`src/rtl/pc_branch_ctrl.sv`:
```
// PC register with fetch-time branch prediction (2-bit saturating BHT),
// EX-stage branch resolution with one-cycle flush/redirect, HLT freeze and mispredict counting.
module pc_branch_ctrl #(
    parameter int               WIDTH     = 16,
    parameter int               OFF_W     = 9,
    parameter int               BHT_DEPTH = 16,
    parameter logic [WIDTH-1:0] RESET_PC  = '0
) (
    input  logic             clk,
    input  logic             rst,
    input  logic             stall,
    input  logic             if_br,
    input  logic             if_hlt,
    input  logic [OFF_W-1:0] if_imm,
    input  logic             ex_br,
    input  logic             ex_br_reg,
    input  logic [2:0]       ex_ccc,
    input  logic [2:0]       ex_flags,
    input  logic [WIDTH-1:0] ex_pc,
    input  logic [OFF_W-1:0] ex_imm,
    input  logic [WIDTH-1:0] ex_rs,
    input  logic             ex_pred,
    output logic [WIDTH-1:0] pc,
    output logic [WIDTH-1:0] pc_plus2,
    output logic             if_pred,
    output logic             flush,
    output logic             halted,
    output logic [15:0]      mispred_cnt
);

    localparam int IDX_W = $clog2(BHT_DEPTH);

    typedef enum logic [0:0] {RUN, HALTED} state_t;

    state_t           state_q, state_d;
    logic [WIDTH-1:0] pc_q, pc_d;
    logic [1:0]       bht_q [BHT_DEPTH];
    logic [15:0]      cnt_q;

    logic             actual;
    logic             mispredict;
    logic [WIDTH-1:0] fetch_target;
    logic [WIDTH-1:0] ex_target;
    logic [WIDTH-1:0] redirect_pc;
    logic [IDX_W-1:0] ex_idx;
    logic [1:0]       ctr_cur, ctr_upd;

    function automatic logic [WIDTH-1:0] rel_target(input logic [WIDTH-1:0] base,
                                                    input logic [OFF_W-1:0] imm);
        logic [WIDTH-1:0] off;
        off = {{(WIDTH-OFF_W){imm[OFF_W-1]}}, imm};
        return base + WIDTH'(2) + (off << 1);
    endfunction

    // flags are {Z,V,N}
    function automatic logic cond_met(input logic [2:0] ccc, input logic [2:0] flags);
        logic z, v, n;
        z = flags[2];
        v = flags[1];
        n = flags[0];
        case (ccc)
            3'b000:  return !z;
            3'b001:  return z;
            3'b010:  return !z && !n;
            3'b011:  return n;
            3'b100:  return z || !n;
            3'b101:  return n || z;
            3'b110:  return v;
            default: return 1'b1;
        endcase
    endfunction

    always_comb begin
        actual       = cond_met(ex_ccc, ex_flags);
        mispredict   = ex_br && (actual != ex_pred);
        flush        = mispredict && !rst;
        if_pred      = if_br && bht_q[pc_q[IDX_W:1]][1];
        fetch_target = rel_target(pc_q, if_imm);
        ex_target    = ex_br_reg ? ex_rs : rel_target(ex_pc, ex_imm);
        redirect_pc  = actual ? ex_target : ex_pc + WIDTH'(2);
        ex_idx       = ex_pc[IDX_W:1];
        ctr_cur      = bht_q[ex_idx];
        if (actual) ctr_upd = (ctr_cur == 2'b11) ? ctr_cur : ctr_cur + 2'd1;
        else        ctr_upd = (ctr_cur == 2'b00) ? ctr_cur : ctr_cur - 2'd1;
    end

    // Entering HALTED keeps pc on the HLT itself rather than stepping past it.
    always_comb begin
        state_d = state_q;
        pc_d    = pc_q + WIDTH'(2);
        case (state_q)
            RUN: begin
                if (flush) begin
                    pc_d = redirect_pc;
                end else if (stall) begin
                    pc_d = pc_q;
                end else if (if_hlt) begin
                    state_d = HALTED;
                    pc_d    = pc_q;
                end else if (if_pred) begin
                    pc_d = fetch_target;
                end
            end
            HALTED: begin
                if (flush) begin
                    state_d = RUN;
                    pc_d    = redirect_pc;
                end else begin
                    pc_d = pc_q;
                end
            end
            default: begin
                state_d = RUN;
                pc_d    = pc_q;
            end
        endcase
    end

    always_ff @(posedge clk) begin
        if (rst) begin
            state_q <= RUN;
            pc_q    <= RESET_PC;
            cnt_q   <= '0;
            for (int unsigned i = 0; i < BHT_DEPTH; i++) bht_q[i] <= 2'b01;
        end else begin
            state_q <= state_d;
            pc_q    <= pc_d;
            if (flush && cnt_q != '1) cnt_q <= cnt_q + 16'd1;
            if (ex_br && !ex_br_reg) bht_q[ex_idx] <= ctr_upd;
        end
    end

    assign pc          = pc_q;
    assign pc_plus2    = pc_q + WIDTH'(2);
    assign halted      = (state_q == HALTED);
    assign mispred_cnt = cnt_q;

endmodule

```
`config.mk`:
```
export PLATFORM = asap7
export DESIGN_NAME = pc_branch_ctrl
export DESIGN_NICKNAME = d
export VERILOG_FILES = /design/src/rtl/pc_branch_ctrl.sv
export SDC_FILE = /design/constraint.sdc
export NUM_CORES = 1
export LEC_CHECK = 0
export BUFFER_PORTS_ARGS = -buffer_cell BUFx2_ASAP7_75t_R
export CAP_MARGIN = 15
export CORE_ASPECT_RATIO = 1.75
export CORE_MARGIN = 0.75
export CORE_UTILIZATION = 60
export CORNER = BC
export CTS_BUF_LIST = BUFx4_ASAP7_75t_R BUFx8_ASAP7_75t_R
export DETAILED_ROUTE_END_ITERATION = 16
export HOLD_SLACK_MARGIN = 12.0
export PLACE_DENSITY = 0.84
export SLEW_MARGIN = 20
export SYNTH_ARGS = -nofsm -noshare
export SYNTH_HDL_FRONTEND = slang
export SYNTH_SLANG_ARGS = --single-unit
```
`constraint.sdc`:
```
# times in ps, capacitances in fF
create_clock -name clk -period 440 [get_ports clk]
set_input_delay 66 -clock clk [delete_from_list [all_inputs] [get_ports clk]]
set_output_delay 66 -clock clk [all_outputs]
set_load 1 [all_outputs]
```
==> flow_summary.ini, run 1 <==
[pwr]
p_leak_uw = 0.0736
combinationalPowerShare_pct = 41.6
power.share.switching_pct = 37.6
power_density_nw_per_um2 = 6700
internal_power_uw = 462
seq_power_share_pct = 35.9
clock_power_share_pct = 22.5
p_sw_uw = 279
peakVddDrop_mv = 2.36

[sta]
rsz0062_at_grt = false
setup_viol = 0
tns_ps = 0
worst_hold_slack_ps = 42.4
finalHoldViolCount = 0
post-route-period-util_pct = 86.9
final.setup_skew_ps = 4.17
maxSlewViolCount = 0
fin_crit_ps = 382
slew_headroom_pct = 63.9
max_freq_ghz = 2.62
worst_pin_slew_ps = 115

[yosys]
synth_area_leaders = DFFHQNx1 20%, XNOR2x2 7.7%, OA211x2 6.4%
synth_most_common_cell = INVx1
syn_nets = 963
synth_common_cells = 116 x INVx1, 72 x OR3x1, 69 x DFFHQNx1
synth-seq-cells = 69
avgSynthCellArea_um2 = 0.112
synth_top_area_share_pct = 20.0
synth_top_cell_by_area = DFFHQNx1
yosysUniqueCellTypes = 41
ys_async_sr_fraction_pct = 0
syn_area_um2 = 100
synthFlopType = DFFHQNx1
synthCells = 895
ys_seq_area_share_pct = 20.0
synth_warnings = 1

[worst_setup_path]
worstReg2RegStart = pc[2]$_SDFFE_PP0P_
crit_buf_inv = 2
path_delay_family = simple AND/OR/NAND/NOR gates
crit_path_start = pc[1]$_SDFFE_PP0P_
start_kind = flop
criticalPathCategory = reg -> out
end_kind = primary output
path_cells = BUFx3, OR4x1, OR5x2, OR3x1, NOR2x1, XNOR2x2, BUFx2
critPathMaxStageDelay_ps = 53
required_ps = 374
critPathArrivalTime_ps = 316
cp_max_fo = 8
critical_path.slowest_cell = OR5x2

[clock_network]
cts_made_buffers = 9
cts.sinks = 69
root_buffer = BUFx4
cts_hold_buffers = 0
path_clk_slew_ps = 20
postCtsSetupRepairBufs = 0
clk_latency_ps = 49
h-tree-depth = 3
tritoncts = built
cts-resized-gates = 0
clockBufferDepth = 2

[floorplan]
die_w_um = 11.3
dieArea_um2 = 210
coreArea_um2 = 165
die_h_um = 18.6
start_util_pct = 60.7
num_rows = 63
io_pins = 115

[layout]
nets = 1037
antennaDiodeCount = 0
stdcell_count = 1100
syn_to_final_growth_pct = 10.1
drive_above_1_share_pct = 36.2

[placement]
gp_congestion = 0.573
place_inst = 1084
dp_hpwl_um = 1720
portBuffers = 114

[grt]
grt_busiest_layer = M3
gr-usage-m4_pct = 2.09
gr-usage-m2_pct = 26.0
track_usage_pct = 12.3
grt_pass1_vias = 7415
grt_pass1_wl_um = 3380
grtUsagem3_pct = 28.1
grt_max_degree = 44
grt.overflow.total = 0

[routing]
drt-m2-wl_um = 712
drt-total-wl_um = 2160
wl_per_cell_um = 1.96
postRouteAntennaNets = 0
drc_errors = 0
drt_iter0_markers = 196
num_vias = 8258
drt_pre_antenna_iters = 4
wl_m4_um = 195
viasPerCell = 7.51
wl_m3_um = 1190

[outcome]
outcome = finished clean

[flow_run]
max_cap_violations = 0

[hold_path]
worstHoldStart = mispred_cnt[15]$_SDFFE_PP0P_
hp-class = reg -> reg
[path summary, 6_finish.rpt]
kind	end	slack, ps	cells after the start
worst max-delay path	pc_plus2[15]	58	7
worst min-delay path	mispred_cnt[14]$_SDFFE_PP0P_	42	1
worst max register to register	pc[12]$_SDFFE_PP0P_	59	13
worst min register to register	mispred_cnt[14]$_SDFFE_PP0P_	42	1
[metrics by stage]
step | setup slack (ps) | instance area [um2] | power, uW | utilization (%)
2_1_floorplan | 38.5 | 100 | 535 | -
3_3_place_gp | 47.1 | 108 | 580 | 65.6
3_5_place_dp | 43.1 | 108 | 581 | 65.6
4_1_cts | 58.9 | 110 | 738 | 66.8
5_1_grt | 49.5 | 110 | 760 | 66.8
6_report | 57.8 | 110 | 740 | 66.8
[placed cells by master (no fill, tap or decap), types with 41 or more instances in the layout]
cell	synthesis	routed
AO21x1	60	60
AND3x1	61	61
DFFHQNx1	69	69
XNOR2x2	48	48
NOR2x1	41	41
INVx1	116	116
OR3x1	72	72
NAND2x1	59	59
OA211x2	55	55
BUFx2	53	114
[power groups by stage]
stage	Clock, uW	Sequential (uW)	Combinational [uW]
floorplan	0	266	270
global placement	0	275	305
detailed placement	0	275	306
CTS	166	266	307
global route	174	266	320
finish	167	266	308
[area by class of cell]
class	count	area [um2]
sequential	69	20.1
tap	126	3.67
timing repair buffer	121	8.92
fill	971	54.9
clock buffer	9	0.919
clock inverter	7	1.12
multi-input combinational	651	70.6
inverter	117	5.13
[metal layers]
metal,up-vias,share of wire (%)
M1,3280,-
M2,4430,33
M3,473,55
M4,75,9.0
M5,0,2.9
M6,0,0
M7,-,0
[flip-flops by register name, summed over array words and instances (netlist names), named ones only]
signal / flops
pc: 16
halted: 1
mispred_cnt: 16
bht_q: 32
[cells by family after synthesis]
group,count (synthesis),synth area share [%]
AO/OA/AOI/OAI,242,28.0
XOR/XNOR,60,9.62
adder cells (fa/ha/maj),12,1.86
buffers and inverters,175,9.60
flip-flops,69,20.0
AND/OR/NAND/NOR,337,30.9
Power figures use the tool's default switching activity.
==> inputs of run 2 (changes only) <==
--- a/config.mk
+++ b/config.mk
@@ -5,7 +5,6 @@
 export SDC_FILE = /design/constraint.sdc
 export NUM_CORES = 1
 export LEC_CHECK = 0
-export BUFFER_PORTS_ARGS = -buffer_cell BUFx2_ASAP7_75t_R
 export CAP_MARGIN = 15
 export CORE_ASPECT_RATIO = 1.75
 export CORE_MARGIN = 0.75
@@ -13,8 +12,9 @@
 export CORNER = BC
 export CTS_BUF_LIST = BUFx4_ASAP7_75t_R BUFx8_ASAP7_75t_R
 export DETAILED_ROUTE_END_ITERATION = 16
+export DONT_BUFFER_PORTS = 1
 export HOLD_SLACK_MARGIN = 12.0
-export PLACE_DENSITY = 0.84
+export PLACE_DENSITY = 0.78
 export SLEW_MARGIN = 20
 export SYNTH_ARGS = -nofsm -noshare
 export SYNTH_HDL_FRONTEND = slang
==> flow_summary.ini, run 2 (synthesis gave the netlist of run 1 again) <==
[pwr]
p_sw_uw = 242
p_leak_uw = 0.0676
power.share.switching_pct = 34.7
peakVddDrop_mv = 2.23
clock_power_share_pct = 23.4
seq_power_share_pct = 38.3
power_density_nw_per_um2 = 6860
internal_power_uw = 454
combinationalPowerShare_pct = 38.4

[layout]
fillers = 891
top_register = bht_q
post-route-util_pct = 61.4
layout_common_cells = 116 x INVx1, 72 x OR3x1, 69 x DFFHQNx1, 61 x AND3x1, 60 x AO21x1
nets = 921
drive_above_1_share_pct = 27.5
largest_reg_flops = 32
syn_to_final_growth_pct = 1.13
antennaDiodeCount = 0
final_common_cell = INVx1

[clock_network]
cts_hold_buffers = 0
path_clk_slew_ps = 17
tritoncts = built
root_buffer = BUFx4
cts_made_buffers = 9
cts.sinks = 69
clockBufferDepth = 2
postCtsSetupRepairBufs = 0
clk_latency_ps = 48
h-tree-depth = 3
cts-resized-gates = 0

[sta]
slew_headroom_pct = 64.5
tns_ps = 0
worst_pin_slew_ps = 114
final.setup_skew_ps = 3.59
setup_viol = 0
maxSlewViolCount = 0
max_freq_ghz = 2.62
rsz0062_at_grt = false
worst_hold_slack_ps = 17.0
post-route-period-util_pct = 86.8
finalHoldViolCount = 0
fin_crit_ps = 382
setup_slack_ps = 58.3

[worst_setup_path]
crit_buf_inv = 1
required_ps = 486
crit_top_cell = OA211x2
path_delay_family = compound AO/OA/AOI/OAI gates
start_kind = flop
end_kind = flop
criticalPathCategory = reg -> reg
critical_path.slowest_cell = DFFHQNx1
cp_max_fo = 9
critPathArrivalTime_ps = 428
path_cells = XOR2x2, FAx1, INVx1, OA211x2, AO221x1, OA211x2, OA211x2, OA211x2, OR5x1, AND3x1, OR3x1, AO32x1
critPathMaxStageDelay_ps = 62

[placement]
gp_congestion = 0.576
dp_hpwl_um = 1780
portBuffers = 0
place_ws_ps = 58.7

[outcome]
outcome = finished clean

[grt]
grt_pass1_vias = 7196
grt_max_degree = 44
grt_pass1_wl_um = 3480
track_usage_pct = 12.8
grt.overflow.total = 0

[routing]
wl_m4_um = 236
drt-m2-wl_um = 689
drt_iter0_markers = 225
routed.top_layer = M5
num_vias = 7873
postRouteAntennaNets = 0
drc_errors = 0
drt_pre_antenna_iters = 4
wl_m3_um = 1230
viasPerCell = 8.02
wl_per_cell_um = 2.28
drt-total-wl_um = 2240

[hold_path]
hp-class = in -> reg

[floorplan]
io_pins = 115
die_w_um = 11.3
coreArea_um2 = 165
start_util_pct = 60.7
num_rows = 63
die_h_um = 18.6
dieArea_um2 = 210

[flow_run]
max_cap_violations = 0
run 2: final timing paths:
check                           slack (ps)                    startpoint  cells after the start                      endpoint
worst max-delay path                    58            pc[2]$_SDFFE_PP0P_                     12           pc[15]$_SDFFE_PP0P_
worst min-delay path                    17                           rst                      1  mispred_cnt[14]$_SDFFE_PP0P_
worst max register to register          58            pc[2]$_SDFFE_PP0P_                     12           pc[15]$_SDFFE_PP0P_
worst min register to register          43  mispred_cnt[15]$_SDFFE_PP0P_                      1  mispred_cnt[14]$_SDFFE_PP0P_
run 2: routing by layer:
| metal | vias to the layer above | GRT usage [%] |
|---|---|---|
| M7 | - | 0 |
| M6 | 0 | 0 |
| M5 | 0 | 3.65 |
| M4 | 89 | 3.20 |
| M3 | 529 | 29.4 |
| M2 | 4209 | 25.1 |
| M1 | 3046 | - |
run 2: area by class of cell:
| class | instances | area (um2) | share of cell area [%] |
|---|---|---|---|
| multi-input cells | 651 | 70.6 | 69.6 |
| flip-flops and latches | 69 | 20.1 | 19.8 |
| inverters | 117 | 5.13 | 5.06 |
| well taps | 126 | 3.67 | 3.62 |
| clock buffers | 11 | 1.27 | 1.25 |
| repair buffers | 5 | 0.437 | 0.431 |
| clock inverters | 3 | 0.262 | 0.259 |
run 2: stage by stage:
| stage | cells | power (uW) | area (um2) |
|---|---|---|---|
| finish | 982 | 696 | 101 |
| global route | 982 | 712 | 101 |
| CTS | 982 | 694 | 101 |
| detailed placement | 968 | 540 | 100 |
| global placement | 968 | 536 | 100 |
| floorplan | 895 | 535 | 100 |
run 2: power by group through the flow:
stage / clock (uW) / sequential [uW] / combinational (uW)
after floorplan: 0 / 266 / 270
after global placement: 0 / 275 / 262
after detailed placement: 0 / 275 / 264
after CTS: 162 / 266 / 265
after global routing: 169 / 267 / 276
final: 163 / 266 / 267
